## src/rtl/common.sv

```systemverilog
// Shared dbus request/response formats plus the memory-bus arbiter's owner and state types.
package common;

  typedef struct packed {
    logic        valid;
    logic [31:0] addr;
    logic [2:0]  size;
    logic [7:0]  strobe;
    logic [63:0] data;
  } dbus_req_t;

  typedef struct packed {
    logic        addr_ok;
    logic        data_ok;
    logic [63:0] data;
  } dbus_resp_t;

  typedef enum logic [1:0] {
    ARB_PTW = 2'd0,
    ARB_D   = 2'd1,
    ARB_I   = 2'd2
  } arb_owner_t;

  typedef enum logic {
    ARB_IDLE = 1'b0,
    ARB_BUSY = 1'b1
  } arb_state_t;

endpackage

```

## src/rtl/arb_prio_sel.sv

```systemverilog
// Fixed-priority pick among the three dbus sources; a starving fetch jumps to the front.
module arb_prio_sel
  import common::*;
(
  input  logic       ptw_valid,
  input  logic       d_valid,
  input  logic       i_valid,
  input  logic       starve,
  output logic [2:0] grant,
  output arb_owner_t owner
);

  // grant bit order: [0] PTW, [1] D, [2] I; all-zero when nothing is requesting
  always_comb begin
    grant = 3'b000;
    owner = ARB_PTW;
    if (starve && i_valid) begin
      grant = 3'b100;
      owner = ARB_I;
    end else if (ptw_valid) begin
      grant = 3'b001;
      owner = ARB_PTW;
    end else if (d_valid) begin
      grant = 3'b010;
      owner = ARB_D;
    end else if (i_valid) begin
      grant = 3'b100;
      owner = ARB_I;
    end
  end

endmodule

```

## src/rtl/mem_bus_arbiter.sv

```systemverilog
// Merges PTW, data and fetch dbus streams onto one memory port, one latched transaction at a time.
// Handshake: a source is granted while its valid is high in IDLE; the latched request is then
// driven with valid=1 until o_resp.data_ok, which is forwarded to the owner in the same cycle.
module mem_bus_arbiter
  import common::*;
#(
  parameter int STARVE_LIMIT = 8,
  parameter int CNT_W        = 4
) (
  input  logic             clk,
  input  logic             reset,
  input  dbus_req_t        ptw_req,
  output dbus_resp_t       ptw_resp,
  input  dbus_req_t        d_req,
  output dbus_resp_t       d_resp,
  input  dbus_req_t        i_req,
  output dbus_resp_t       i_resp,
  output dbus_req_t        o_req,
  input  dbus_resp_t       o_resp,
  output arb_state_t       dbg_state,
  output logic [CNT_W-1:0] dbg_starve_cnt
);

  arb_state_t       state;
  arb_owner_t       owner;
  dbus_req_t        lat_req;
  logic [CNT_W-1:0] starve_cnt;

  logic [2:0] grant;
  arb_owner_t sel_owner;
  dbus_req_t  sel_req;
  logic       starve;
  logic       i_loses;
  logic       drive_bus;

  assign starve  = (starve_cnt >= CNT_W'(STARVE_LIMIT));
  assign i_loses = i_req.valid && !grant[2];

  arb_prio_sel u_prio_sel (
    .ptw_valid (ptw_req.valid),
    .d_valid   (d_req.valid),
    .i_valid   (i_req.valid),
    .starve    (starve),
    .grant     (grant),
    .owner     (sel_owner)
  );

  assign sel_req = ({$bits(dbus_req_t){grant[0]}} & ptw_req)
                 | ({$bits(dbus_req_t){grant[1]}} & d_req)
                 | ({$bits(dbus_req_t){grant[2]}} & i_req);

  always_ff @(posedge clk) begin
    if (reset) begin
      state      <= ARB_IDLE;
      owner      <= ARB_PTW;
      lat_req    <= '0;
      starve_cnt <= '0;
    end else begin
      case (state)
        ARB_IDLE: begin
          if (|grant) begin
            lat_req <= sel_req;
            owner   <= sel_owner;
            state   <= ARB_BUSY;
            if (i_loses) begin
              if (starve_cnt != '1) starve_cnt <= starve_cnt + 1'b1;
            end else begin
              starve_cnt <= '0;
            end
          end
        end
        ARB_BUSY: begin
          if (o_resp.data_ok) state <= ARB_IDLE;
        end
        default: state <= ARB_IDLE;
      endcase
    end
  end

  // Reset gates the bus and responses in the very cycle it is asserted, not one cycle later.
  assign drive_bus = (state == ARB_BUSY) && !reset;

  always_comb begin
    o_req    = '0;
    ptw_resp = '0;
    d_resp   = '0;
    i_resp   = '0;
    if (drive_bus) begin
      o_req       = lat_req;
      o_req.valid = 1'b1;
      case (owner)
        ARB_PTW: ptw_resp = o_resp;
        ARB_D:   d_resp   = o_resp;
        ARB_I:   i_resp   = o_resp;
        default: ;
      endcase
    end
  end

  assign dbg_state      = state;
  assign dbg_starve_cnt = starve_cnt;

endmodule

```

## config.mk

```make
export PLATFORM = asap7
export DESIGN_NAME = mem_bus_arbiter
export DESIGN_NICKNAME = d
export VERILOG_FILES = /design/src/rtl/common.sv /design/src/rtl/arb_prio_sel.sv /design/src/rtl/mem_bus_arbiter.sv
export SDC_FILE = /design/constraint.sdc
export NUM_CORES = 1
export LEC_CHECK = 0
export BUFFER_PORTS_ARGS = -buffer_cell BUFx2_ASAP7_75t_R
export CAP_MARGIN = 20
export CORE_AREA = 1.2 1.2 22.8 23
export CORNER = TC
export DETAILED_ROUTE_END_ITERATION = 10
export DIE_AREA = 0 0 24 24.2
export GPL_ROUTABILITY_DRIVEN = 1
export GPL_TIMING_DRIVEN = 1
export PLACE_DENSITY_LB_ADDON = 0.25
export SLEW_MARGIN = 40
export SYNTH_ARGS = -nofsm -noshare
export SYNTH_HDL_FRONTEND = slang
export SYNTH_HIERARCHICAL = 1
export SYNTH_MINIMUM_KEEP_SIZE = 0
export SYNTH_SLANG_ARGS = --single-unit
```

## constraint.sdc

```tcl
# times in ps, capacitances in fF
create_clock -name clk -period 345 [get_ports clk]
set_input_delay 34.5 -clock clk [delete_from_list [all_inputs] [get_ports clk]]
set_output_delay 34.5 -clock clk [all_outputs]
set_load 2 [all_outputs]
```

Word level (Yosys, flattened, before mapping)
Index checks and enable logic that the tools add are counted.

Register bits after elaboration: 114. Input port bits: 392. Output and inout port bits: 311. Word-level logic and storage cells: 48.

Add/subtract/negate cells: 1. Magnitude comparators: 1. Equality and inequality tests: 4. Mux-type cells: 20. Bitwise logic cells: 6. Reductions and logical operators: 9.

Operator list (number): 2-to-1 mux 66 bit (6); bitwise AND 107 bit (3); OR 107 bit (2); 2-to-1 mux 108 bit (1); 2-to-1 mux 3 bit (4); 2-to-1 mux 2 bit (4); 2-to-1 mux 4 bit (2); adder 4 x 1 -> 4 bit, second input constant (1); >= comparator 4 bit, second input constant (1); != test 4 bit, second input constant (1); logical AND 1 bit (3); AND reduction 3 bit (1); OR reduction 3 bit (1); equality test 2 x 1 -> 1 bit, second input constant (1); equality test 2 bit, second input constant (1); logical NOT 1 bit (2); logical NOT 2 bit (1); 2-to-1 mux 1 bit (2); != test 2 x 1 -> 1 bit, second input constant (1); one-hot mux 1 bit (2 select lines) (1); AND reduction 2 bit (1); NOT 1 bit (1).

Depth between registers and ports, before layout
Gate-level depths: netlist of the first run.

Depth in word-level cells: 8. Depth in mapped cells: 10. Depth with buffers taken out: 7.

By module
The synthesis of the first run kept the hierarchy.

By module, submodules not included: mem_bus_arbiter (times used 1, cells each 906, area an instance 115.124 sq um); arb_prio_sel (times used 1, cells each 8, area an instance 0.656 sq um).

Worst setup path before layout of the first run
OpenSTA, ideal clock, no wires.

Kind: register -> register. From: register starve_cnt[3] (netlist: dbg_starve_cnt[3]). To: register lat_req[49] in the netlist's numbering. Arrival: 285.3 ps. Data required time: 324.9 ps. Setup slack: 39.5 ps. Cell stages (with the launch flop): 10. Path buffers: 3. Cell sequence: DFFHQNx1 > INVx1 > NAND2x1 > AND2x2 > BUFx3 > OR3x1 > NAND2x2 > BUFx6f > BUFx2 > OA211x2.

Cells in the longest elaborated chain, start to end: 6. Elaborated cells between the ends (all ways): 10.

Ends and longest elaborated chain: start: declaration (RTL line mem_bus_arbiter.sv:27) `logic [CNT_W-1:0] starve_cnt;`; start signal: assignment (RTL line mem_bus_arbiter.sv:66) `if (starve_cnt != '1) starve_cnt <= starve_cnt + 1'b1;`; >= comparator 4 bit (*) (RTL line mem_bus_arbiter.sv:36) `assign starve = (starve_cnt >= CNT_W'(STARVE_LIMIT));`; net starve (RTL line mem_bus_arbiter.sv:32) `logic starve;`; logical AND 1 bit (*) (RTL line arb_prio_sel.sv:17) `if (starve && i_valid) begin`; 2-to-1 mux 3 bit (*) (RTL line arb_prio_sel.sv:17); net grant[0] (RTL line mem_bus_arbiter.sv:29) `logic [2:0] grant;`; bitwise AND 107 bit (RTL line mem_bus_arbiter.sv:48) `assign sel_req = ({$bits(dbus_req_t){grant[0]}} & ptw_req)`; OR 107 bit (RTL line mem_bus_arbiter.sv:49) `| ({$bits(dbus_req_t){grant[1]}} & d_req)`; OR 107 bit (RTL line mem_bus_arbiter.sv:50) `| ({$bits(dbus_req_t){grant[2]}} & i_req);`; end signal: assignment (RTL line mem_bus_arbiter.sv:62) `lat_req <= sel_req;`; end: declaration (RTL line mem_bus_arbiter.sv:26) `dbus_req_t lat_req;`.

Mark *: on every way through the listed nets, which the timed path passes. The rest lies on a longest branch. A chain may end at the register's enable or synchronous reset.

Worst setup path in the final report of the first run
From: register starve_cnt[3] (netlist: dbg_starve_cnt[3]). To: register lat_req[99] in the netlist's numbering.

Cells in the longest elaborated chain, start to end: 6. Elaborated cells between the ends (all ways): 10.

Ends and longest elaborated chain (RTL line): >= comparator 4 bit (*) (mem_bus_arbiter.sv:36); logical AND 1 bit (*) (arb_prio_sel.sv:17); 2-to-1 mux 3 bit (*) (arb_prio_sel.sv:17); net grant[0] (mem_bus_arbiter.sv:29); bitwise AND 107 bit (mem_bus_arbiter.sv:48); OR 107 bit (mem_bus_arbiter.sv:49); OR 107 bit (mem_bus_arbiter.sv:50).

Marks and branches as above.

==> results of run 1 <==
-- sequential cells by signal (all words and copies together), names as in the netlist --
register	flops
lat_req	107
dbg_starve_cnt	4
owner	2
dbg_state	1
-- metrics by stage --
step                      instance area [sq um]  setup TNS [ps]  instances  utilization
after global placement                      164               0       1674        0.353
after detailed placement                    164               0       1674        0.353
after floorplan                             116               0        914            -
after CTS                                   174               0       1711        0.373
final                                       177          -0.468       1719        0.379
after global routing                        177           -7.55       1719        0.379
-- critical path, stage by stage (launching register included) --
cell,delay (ps)
DFFHQNx1,61
INVx2,17
NAND2x1,12
AND2x2,25
BUFx12f,25
AO222x2,84
OA211x2,33
-- worst max-delay path by stage --
| stage | startpoint | endpoint | slack [ps] | cells past startpoint |
|---|---|---|---|---|
| 5_1_grt | dbg_state$_SDFF_PP0_ | ptw_resp[1] | -5 | 6 |
| 3_3_place_gp | dbg_starve_cnt[3]$_SDFFE_PP0P_ | dbg_starve_cnt[0]$_SDFFE_PP0P_ | 33 | 8 |
| 2_1_floorplan | dbg_starve_cnt[3]$_SDFFE_PP0P_ | lat_req[49]$_SDFFE_PP0P_ | 40 | 9 |
| 4_1_cts | dbg_state$_SDFF_PP0_ | ptw_resp[27] | 6 | 5 |
| 3_5_place_dp | dbg_starve_cnt[3]$_SDFFE_PP0P_ | dbg_starve_cnt[0]$_SDFFE_PP0P_ | 33 | 8 |
| 6_report | dbg_starve_cnt[3]$_SDFFE_PP0P_ | lat_req[99]$_SDFFE_PP0P_ | -0.3 | 6 |
-- final cells by class --
cell class              count  area [sq um]  share of cell area
multi-input cells         658          71.8               0.407
well taps                 160          4.67              0.0264
repair buffers            744          57.8               0.327
inverters                  11         0.583             0.00330
flip-flops and latches    114          33.2               0.188
clock inverters            12          2.13              0.0121
clock buffers              20          6.39              0.0362
-- cells in the mapped netlist --
library cell,count,area share
AO222x2,107,0.16
OAI21x1,2,0.0020
OA31x2,2,0.0038
AND3x2,1,0.00088
AOI221x1,1,0.0018
OR3x1,3,0.0023
INVx2,1,0.00050
BUFx2,118,0.074
BUFx3,4,0.0030
BUFx6f,1,0.0013
AND3x1,199,0.15
OR4x1,1,0.00088
AND2x2,4,0.0030
NAND2x2,1,0.0013
AOI211x1,1,0.0015
OA21x2,3,0.0026
DFFHQNx1,114,0.29
INVx1,10,0.0038
OA211x2,110,0.11
OR2x2,3,0.0023
NOR2x1,110,0.083
NAND2x1,109,0.082
OAI22x1,1,0.0013
BUFx12f,8,0.018
-- what timing repair did --
action	4_1_cts	5_1_grt
cloned	0	4
setup buffers	1	3
resized for setup	5	32
hold endpoints to repair	3	0
pin swaps	0	17
endpoints found under the setup margin	272	193
hold buffers	4	0
-- kinds of logic after synthesis --
family,after synthesis
flops,114
compound gates,227
simple gates,431
buf+inv,142
-- power groups by stage --
stage               clock network (mW)  logic (mW)  registers (mW)
detailed placement                   0       0.440           0.512
CTS                              0.663       0.445           0.502
finish                           0.654       0.457           0.504
global placement                     0       0.437           0.513
floorplan                            0       0.312           0.508
global route                     0.677       0.478           0.507
-- routing by layer --
layer  vias to the layer above  track usage  wire length, um
M7                           -            0                0
M6                           2     0.000523                3
M5                           4       0.0521              438
M4                         368       0.0639              744
M3                        1066        0.174             2160
M2                        6403        0.186             1640
M1                        4744            -                -
-- placed cells by master, fill, tap and decap left out, types with 3 or more instances in the layout --
| master | Yosys | final |
|---|---|---|
| BUFx3 | 4 | 19 |
| CKINVDCx5p33 | 0 | 3 |
| OA21x2 | 3 | 3 |
| AND3x1 | 199 | 199 |
| DFFHQNx1 | 114 | 114 |
| AO222x2 | 107 | 107 |
| NAND2x1 | 109 | 109 |
| INVx1 | 10 | 8 |
| OR3x1 | 3 | 3 |
| BUFx6f | 1 | 11 |
| BUFx10 | 0 | 6 |
| INVx6 | 0 | 5 |
| BUFx2 | 118 | 700 |
| BUFx16f | 0 | 20 |
| NOR2x1 | 110 | 97 |
| BUFx24 | 0 | 3 |
| NOR2x2 | 0 | 13 |
| OA211x2 | 110 | 110 |
==> out/qor.yml, run 1 <==
status: "complete, but fails checks"
violations: "setup timing"
root_buffer: "BUFx8"
crit_type: "flip-flop to flip-flop"
syn_nets: 1306
cts_max_level: 4
dp_slack_ps: 33.4
synth-simple-area-share: 0.326
end_kind: "flip-flop"
r2r_slack_ps: -0.3
post_synth.cell_area_avg_sq_um: 0.127
cts_tree: "done"
drv_slew: 0
r2r_cells: 6
combPwrFrac: 0.283
rsz0062_at_grt: "true"
grt_pass1_vias: 11800
required_ps: 414
insertion_delay_ps: 77
cts_sinks: 114
portBuffers: 702
hold_end: "lat_req[43]$_SDFFE_PP0P_"
yosysUniqueCellTypes: 24
crit_path_max_fanout: 108
fin_crit_sh: 1.00
grt_start_max_net_pins: 109
grt_usage: 0.0959
hold_path.class: "primary input to flip-flop"
worstMarginPinSlew_ps: 256
layout_setup_ws_ps: -0.292
vias: 12600
finalHoldViolations: 0
finalCriticalPeriod_ps: 345
synth_comb_area_leader: "simple AND/OR/NAND/NOR gates"
synth_compound_area_frac: 0.285
gr-total-overflow: 0
synth_xor_area_frac: 0
clkPwrFrac: 0.405
pwr-share-seq: 0.312
clock.fmax_mhz: 2900
core_sq_um: 465
area.growth.synth_to_final_pct: 52.5
fp-row-count: 80
start_util: 0.249
p_total_mw: 1.62
power_density_nw_per_um2: 9150
worstPathArrival_ps: 414
drive_above_1_share: 0.656
cp-start-kind: "flip-flop"
hpwl_um: 3980
ir_worst_vdd_uv: 4110
hold_depth: 3
via_per_inst: 7.32
io_pins: 703
leakage_nw: 170
maxCapViolCount: 0
post_drt_wl_per_cell_um: 2.90
hp-start: "i_req[43]"
cts_made_buffers: 17
synth-seq-cells: 114
synth-adder-area-share: 0
clock_skew_ps: 5.17
drtPass1Iterations: 4
die_area_sq_um: 581
drt_iter0_drc: 286
routed_wl_um: 4980
drcViolationCount: 0
ant_nets: 0
ys_seq_area_frac: 0.287
die_y_um: 24.2
n_fill_cell: 2226
gp_congestion: 0.595
synthCells: 914
p_sw_uw: 499
mappedNetlistArea_sq_um: 116
cts_max_path_buffers: 2
setup_viol: 3
switching_share: 0.309
timing.rr.end: "lat_req[99]$_SDFFE_PP0P_"
holdWs_ps: 9.78
internal-power_mw: 1.12
n_antenna_cell: 0
layout.nets: 1938
grt_first_pass_wirelength_um: 7020
die_x_um: 24
ys_warn_count: 33
cts.clk_slew.worst_paths_ps: 15
timing.rr.start: "dbg_starve_cnt[3]$_SDFFE_PP0P_"
max_slew_margin: 0.201
No activity file was read; power rests on OpenSTA's default activity.
==> run 2: changes to the inputs <==
--- a/config.mk
+++ b/config.mk
@@ -14,6 +14,7 @@
 export GPL_ROUTABILITY_DRIVEN = 1
 export GPL_TIMING_DRIVEN = 1
 export PLACE_DENSITY_LB_ADDON = 0.25
+export SKIP_CTS_REPAIR_TIMING = 1
 export SLEW_MARGIN = 40
 export SYNTH_ARGS = -nofsm -noshare
 export SYNTH_HDL_FRONTEND = slang
==> out/qor.yml, run 2 (synthesized netlist as in run 1, its figures left out) <==
n_fill_cell: 2225  # -0.045%
drt_iter0_drc: 315  # +10%
postLayoutCellArea_sq_um: 178  # +0.67%
ant_nets: 0  # unchanged
grt_pass1_vias: 11700  # -0.15%
hpwl_um: 3980  # unchanged
r2r_cells: 5  # -1
die_area_sq_um: 581  # unchanged
hp-start: "i_req[43]"
layout_setup_ws_ps: 2.92  # +3.21 ps
drcViolationCount: 0  # unchanged
grt_first_pass_wirelength_um: 7010  # -0.23%
drive_above_1_share: 0.660  # +0.00386
layout.nets: 1941  # +0.15%
via_per_inst: 7.34  # +0.27%
grt_usage: 0.0957  # -0.000197
layout_commonest_cell: "BUFx2"
p_total_mw: 1.62  # +0.26%
cp-start-kind: "flip-flop"
cts_sinks: 114  # unchanged
cts_max_level: 4  # unchanged
holdWs_ps: 9.79  # +0.0104 ps
rsz0062_at_grt: "true"
dp.cells: 1674  # unchanged
fin_crit_sh: 0.992  # -0.00931
final_cell_mix: "694 x BUFx2, 199 x AND3x1, 113 x DFFHQNx1"
vias: 12600  # +0.44%
drv_slew: 0  # unchanged
cp_cell_sequence: "INVx1, AND2x4, BUFx12f, AND3x1, BUFx2"
insertion_delay_ps: 77  # about the same
dp_slack_ps: 33.4  # unchanged
finalHoldViolations: 0  # unchanged
required_ps: 311  # -104 ps
timing.rr.start: "dbg_starve_cnt[3]$_SDFFE_PP0P_"
placed_cell_area_sq_um: 164  # unchanged
die_y_um: 24.2  # unchanged
cts_tree: "done"
cp_top_family: "buffers and inverters"
worstPathArrival_ps: 308  # -107 ps
start_util: 0.249  # unchanged
stdcell_count: 1722  # +0.17%
final_util: 0.382  # +0.00254
clock.fmax_mhz: 2920  # +0.94%
hold_path.class: "primary input to flip-flop"
root_buffer: "BUFx8"
area.growth.synth_to_final_pct: 53.5
n_antenna_cell: 0  # unchanged
drtPass1Iterations: 4  # unchanged
finalSetupTns_ps: 0  # +0.468 ps
ir_worst_vdd_uv: 4110  # about the same
hold_end: "lat_req[43]$_SDFFE_PP0P_"
multiInputGateArea_sq_um: 72.0  # +0.32%
io_pins: 703  # unchanged
hold_depth: 3  # unchanged
r2r_slack_ps: 29  # +30 ps
post_drt_wl_per_cell_um: 2.91  # +0.47%
end_kind: "primary output"
grt_start_max_net_pins: 109  # unchanged
timing.rr.end: "lat_req[104]$_SDFFE_PP0P_"
cp_slowest_cell: "DFFHQNx1"
portBuffers: 702  # unchanged
power_density_nw_per_um2: 9110  # -0.41%
maxCapViolCount: 0  # unchanged
largest_reg_flops: 107  # unchanged
cts_made_buffers: 17  # unchanged
cts.clk_slew.worst_paths_ps: 15  # about the same
critical-path-max-stage-delay_ps: 58  # -26 ps
cts_max_path_buffers: 2  # unchanged
gr-total-overflow: 0  # unchanged
routed_wl_um: 5010  # +0.64%
regArea_sq_um: 33.3  # about the same
top_register: "lat_req"
status: "completed"
clock_skew_ps: 5.15  # -0.0192 ps
leakage_nw: 172  # +1.2%
setup_viol: 0  # -3
max_slew_margin: 0.455  # +0.254
cp.buffers_inverters: 3  # +1
worstMarginPinSlew_ps: 174  # -81.4 ps
crit_type: "flip-flop to primary output"
die_x_um: 24  # unchanged
core_sq_um: 465  # unchanged
finalCriticalPeriod_ps: 342  # -3.21 ps
gp_congestion: 0.595  # unchanged
fp-row-count: 80  # unchanged
crit_path_max_fanout: 48  # -56%
[run 2: power by group]
part / switching [mW] / leakage [nW] / internal, mW
registers: 0.0427 / 25.9 / 0.462
logic: 0.224 / 135 / 0.237
clock network: 0.234 / 11.8 / 0.419
total: 0.501 / 172 / 1.12
[run 2: layout make-up]
class,count,area share
Clock buffer,20,0.0359
Multi-Input combinational cell,658,0.405
Inverter,11,0.00344
Timing Repair Buffer,747,0.330
Sequential cell,114,0.187
Clock inverter,12,0.0120
Tap cell,160,0.0262
[run 2: how the worst max path moves through the flow]
stage	from	slack, ps	to	cells after the start
after floorplan	dbg_starve_cnt[3]$_SDFFE_PP0P_	40	lat_req[49]$_SDFFE_PP0P_	9
after global placement	dbg_starve_cnt[3]$_SDFFE_PP0P_	33	dbg_starve_cnt[0]$_SDFFE_PP0P_	8
after detailed placement	dbg_starve_cnt[3]$_SDFFE_PP0P_	33	dbg_starve_cnt[0]$_SDFFE_PP0P_	8
after CTS	dbg_state$_SDFF_PP0_	-23	ptw_resp[27]	5
after global routing	dbg_state$_SDFF_PP0_	-5	ptw_resp[1]	6
final	owner[0]$_SDFFE_PP0P_	3	d_resp[29]	5
[run 2: layer usage]
| layer | wire length [um] | GRT usage | vias up |
|---|---|---|---|
| M3 | 2180 | 0.173 | 1091 |
| M4 | 745 | 0.0641 | 361 |
| M7 | 0 | 0 | - |
| M2 | 1640 | 0.185 | 6437 |
| M6 | 2 | 0.000523 | 2 |
| M1 | - | - | 4750 |
| M5 | 444 | 0.0527 | 2 |
[run 2: worst reg2reg max path: cells and delay by family (launching register included)]
family | cells | stage delay (ps)
AO/OA/AOI/OAI | 3 | 197
buffers and inverters | 2 | 49
flip-flops | 1 | 62
==> run 3: changes to the inputs <==
--- a/config.mk
+++ b/config.mk
@@ -7,10 +7,10 @@
 export LEC_CHECK = 0
 export BUFFER_PORTS_ARGS = -buffer_cell BUFx2_ASAP7_75t_R
 export CAP_MARGIN = 20
-export CORE_AREA = 1.2 1.2 22.8 23
+export CORE_AREA = 1 1 23.2 23.4
 export CORNER = TC
 export DETAILED_ROUTE_END_ITERATION = 10
-export DIE_AREA = 0 0 24 24.2
+export DIE_AREA = 0 0 24.2 24.4
 export GPL_ROUTABILITY_DRIVEN = 1
 export GPL_TIMING_DRIVEN = 1
 export PLACE_DENSITY_LB_ADDON = 0.25
==> out/qor.yml, run 3 (synthesized netlist as in run 1, its figures left out) <==
status: "completed"
top_register: "lat_req"
hold_path.class: "primary input to flip-flop"
cp-start-kind: "flip-flop"
cp_slowest_cell: "DFFHQNx1"
fin_crit_sh: 0.973  # -0.0181
drt_iter0_drc: 373  # +18%
use_m3: 0.173  # -0.000226
post_drt_wl_per_cell_um: 2.82  # -3.3%
setup_viol: 0  # unchanged
die_x_um: 24.2  # +0.83%
hpwl_um: 3900  # -1.9%
cts_sinks: 114  # unchanged
ant_nets: 0  # unchanged
gr-usage-m4: 0.0642  # +0.000127
cts.clk_slew.worst_paths_ps: 13  # -2 ps
io_pins: 703  # unchanged
crit_type: "flip-flop to primary output"
drv_slew: 0  # unchanged
core_sq_um: 490  # +5.3%
maxCapViolCount: 0  # unchanged
finalCriticalPeriod_ps: 336  # -6.26 ps
regArea_sq_um: 33.2  # about the same
placed_cell_area_sq_um: 164  # unchanged
cts_made_buffers: 17  # unchanged
largest_reg_flops: 107  # unchanged
grt_usage: 0.0932  # -0.00253
timing.rr.start: "dbg_starve_cnt[3]$_SDFFE_PP0P_"
via_per_inst: 7.39  # +0.66%
grt_start_max_net_pins: 80  # -27%
max_slew_margin: 0.382  # -0.0731
drtPass1Iterations: 6  # +2
cts_max_path_buffers: 2  # unchanged
cts_max_level: 4  # unchanged
required_ps: 311  # about the same
gr-total-overflow: 0  # unchanged
end_kind: "primary output"
vias: 12700  # +0.25%
root_buffer: "BUFx8"
hp-start: "i_req[55]"
routed_wl_um: 4830  # -3.7%
layout_commonest_cell: "BUFx2"
drcViolationCount: 0  # unchanged
r2r_slack_ps: 16  # -13 ps
n_fill_cell: 2309  # +3.8%
ir_worst_vdd_uv: 4010  # -2.2%
globalRoutem2Util: 0.182  # -0.00304
holdWs_ps: 10.2  # +0.381 ps
crit_path_max_fanout: 55  # +15%
cts_tree: "done"
grt_pass1_vias: 11900  # +1.0%
die_area_sq_um: 590  # +1.7%
portBuffers: 702  # unchanged
clock_skew_ps: 7.77  # +2.63 ps
finalHoldViolations: 0  # unchanged
worstMarginPinSlew_ps: 198  # +23.4 ps
layout.nets: 1930  # -0.57%
drive_above_1_share: 0.646  # -0.0140
leakage_nw: 167  # -3.0%
grt.busiest_layer: "M2"
rsz0062_at_grt: "true"
critPathLaunch: "dbg_state$_SDFF_PP0_"
final_cell_mix: "707 x BUFx2, 199 x AND3x1, 114 x DFFHQNx1"
clock.fmax_mhz: 2980  # +1.9%
worstPathArrival_ps: 301  # -6 ps
multiInputGateArea_sq_um: 71.0  # -1.5%
die_y_um: 24.4  # +0.83%
area.growth.synth_to_final_pct: 50.6
grt_first_pass_wirelength_um: 6850  # -2.2%
insertion_delay_ps: 79  # +2 ps
cp_cell_sequence: "OR2x2, INVx6, BUFx10, AND3x1, BUFx2"
start_util: 0.236  # -0.0126
power_density_nw_per_um2: 9560  # +5.0%
n_antenna_cell: 0  # unchanged
postLayoutCellArea_sq_um: 174  # -1.9%
gp_congestion: 0.601  # +1.1%
critical-path-max-stage-delay_ps: 52  # -6 ps
fp-row-count: 82  # +2.5%
[run 3: changes by cell type in the layout (fill, tap and decap cells not counted), moves of 4 or more]
cell / before / now
NOR2x1: 93 / 110
BUFx6f: 12 / 8
BUFx2: 694 / 707
BUFx3: 26 / 12
BUFx16f: 21 / 16
NOR2x2: 17 / 0
[run 3: layout make-up]
cell class              instances  area share
inverters                      11     0.00334
multi-input cells             658       0.407
clock inverters                 8     0.00594
clock buffers                  24      0.0446
flip-flops and latches        114       0.191
repair buffers                736       0.321
well taps                     164      0.0274
[run 3: final timing paths]
check | depth (start not counted) | endpoint
max | 5 | ptw_resp[45]
min | 3 | lat_req[55]$_SDFFE_PP0P_
max reg2reg | 5 | lat_req[5]$_SDFFE_PP0P_
min reg2reg | 1 | dbg_starve_cnt[2]$_SDFFE_PP0P_
[run 3: report_power, final]
group / switching [mW] / total (mW) / internal [mW]
logic: 0.219 / 0.442 / 0.224
registers: 0.0395 / 0.502 / 0.463
clock network: 0.222 / 0.723 / 0.500
total: 0.480 / 1.67 / 1.19
[run 3: worst max-delay path: cells and delay by family (launching register included)]
kind,cells,cell delay [ps]
buffers and inverters,3,85
DFF,1,52
and+or+nand+nor,2,70
[run 3: routing by layer]
layer,part of all wire,wire length (um)
M7,0,0
M6,0,0
M5,0.078,377
M4,0.15,738
M3,0.43,2090
M2,0.34,1620
[run 3: per-stage QoR]
| stage | total power, mW | util | instances | setup slack (ps) | setup TNS (ps) |
|---|---|---|---|---|---|
| 5_1_grt | 1.71 | 0.356 | 1715 | -2.49 | -22.8 |
| 4_1_cts | 1.67 | 0.353 | 1710 | -27.6 | -3753 |
| 2_1_floorplan | 0.819 | - | 914 | 39.5 | 0 |
| 6_report | 1.67 | 0.356 | 1715 | 9.17 | 0 |
| 3_5_place_dp | 0.947 | 0.335 | 1678 | 24.8 | 0 |
| 3_3_place_gp | 0.946 | 0.335 | 1678 | 28.4 | 0 |
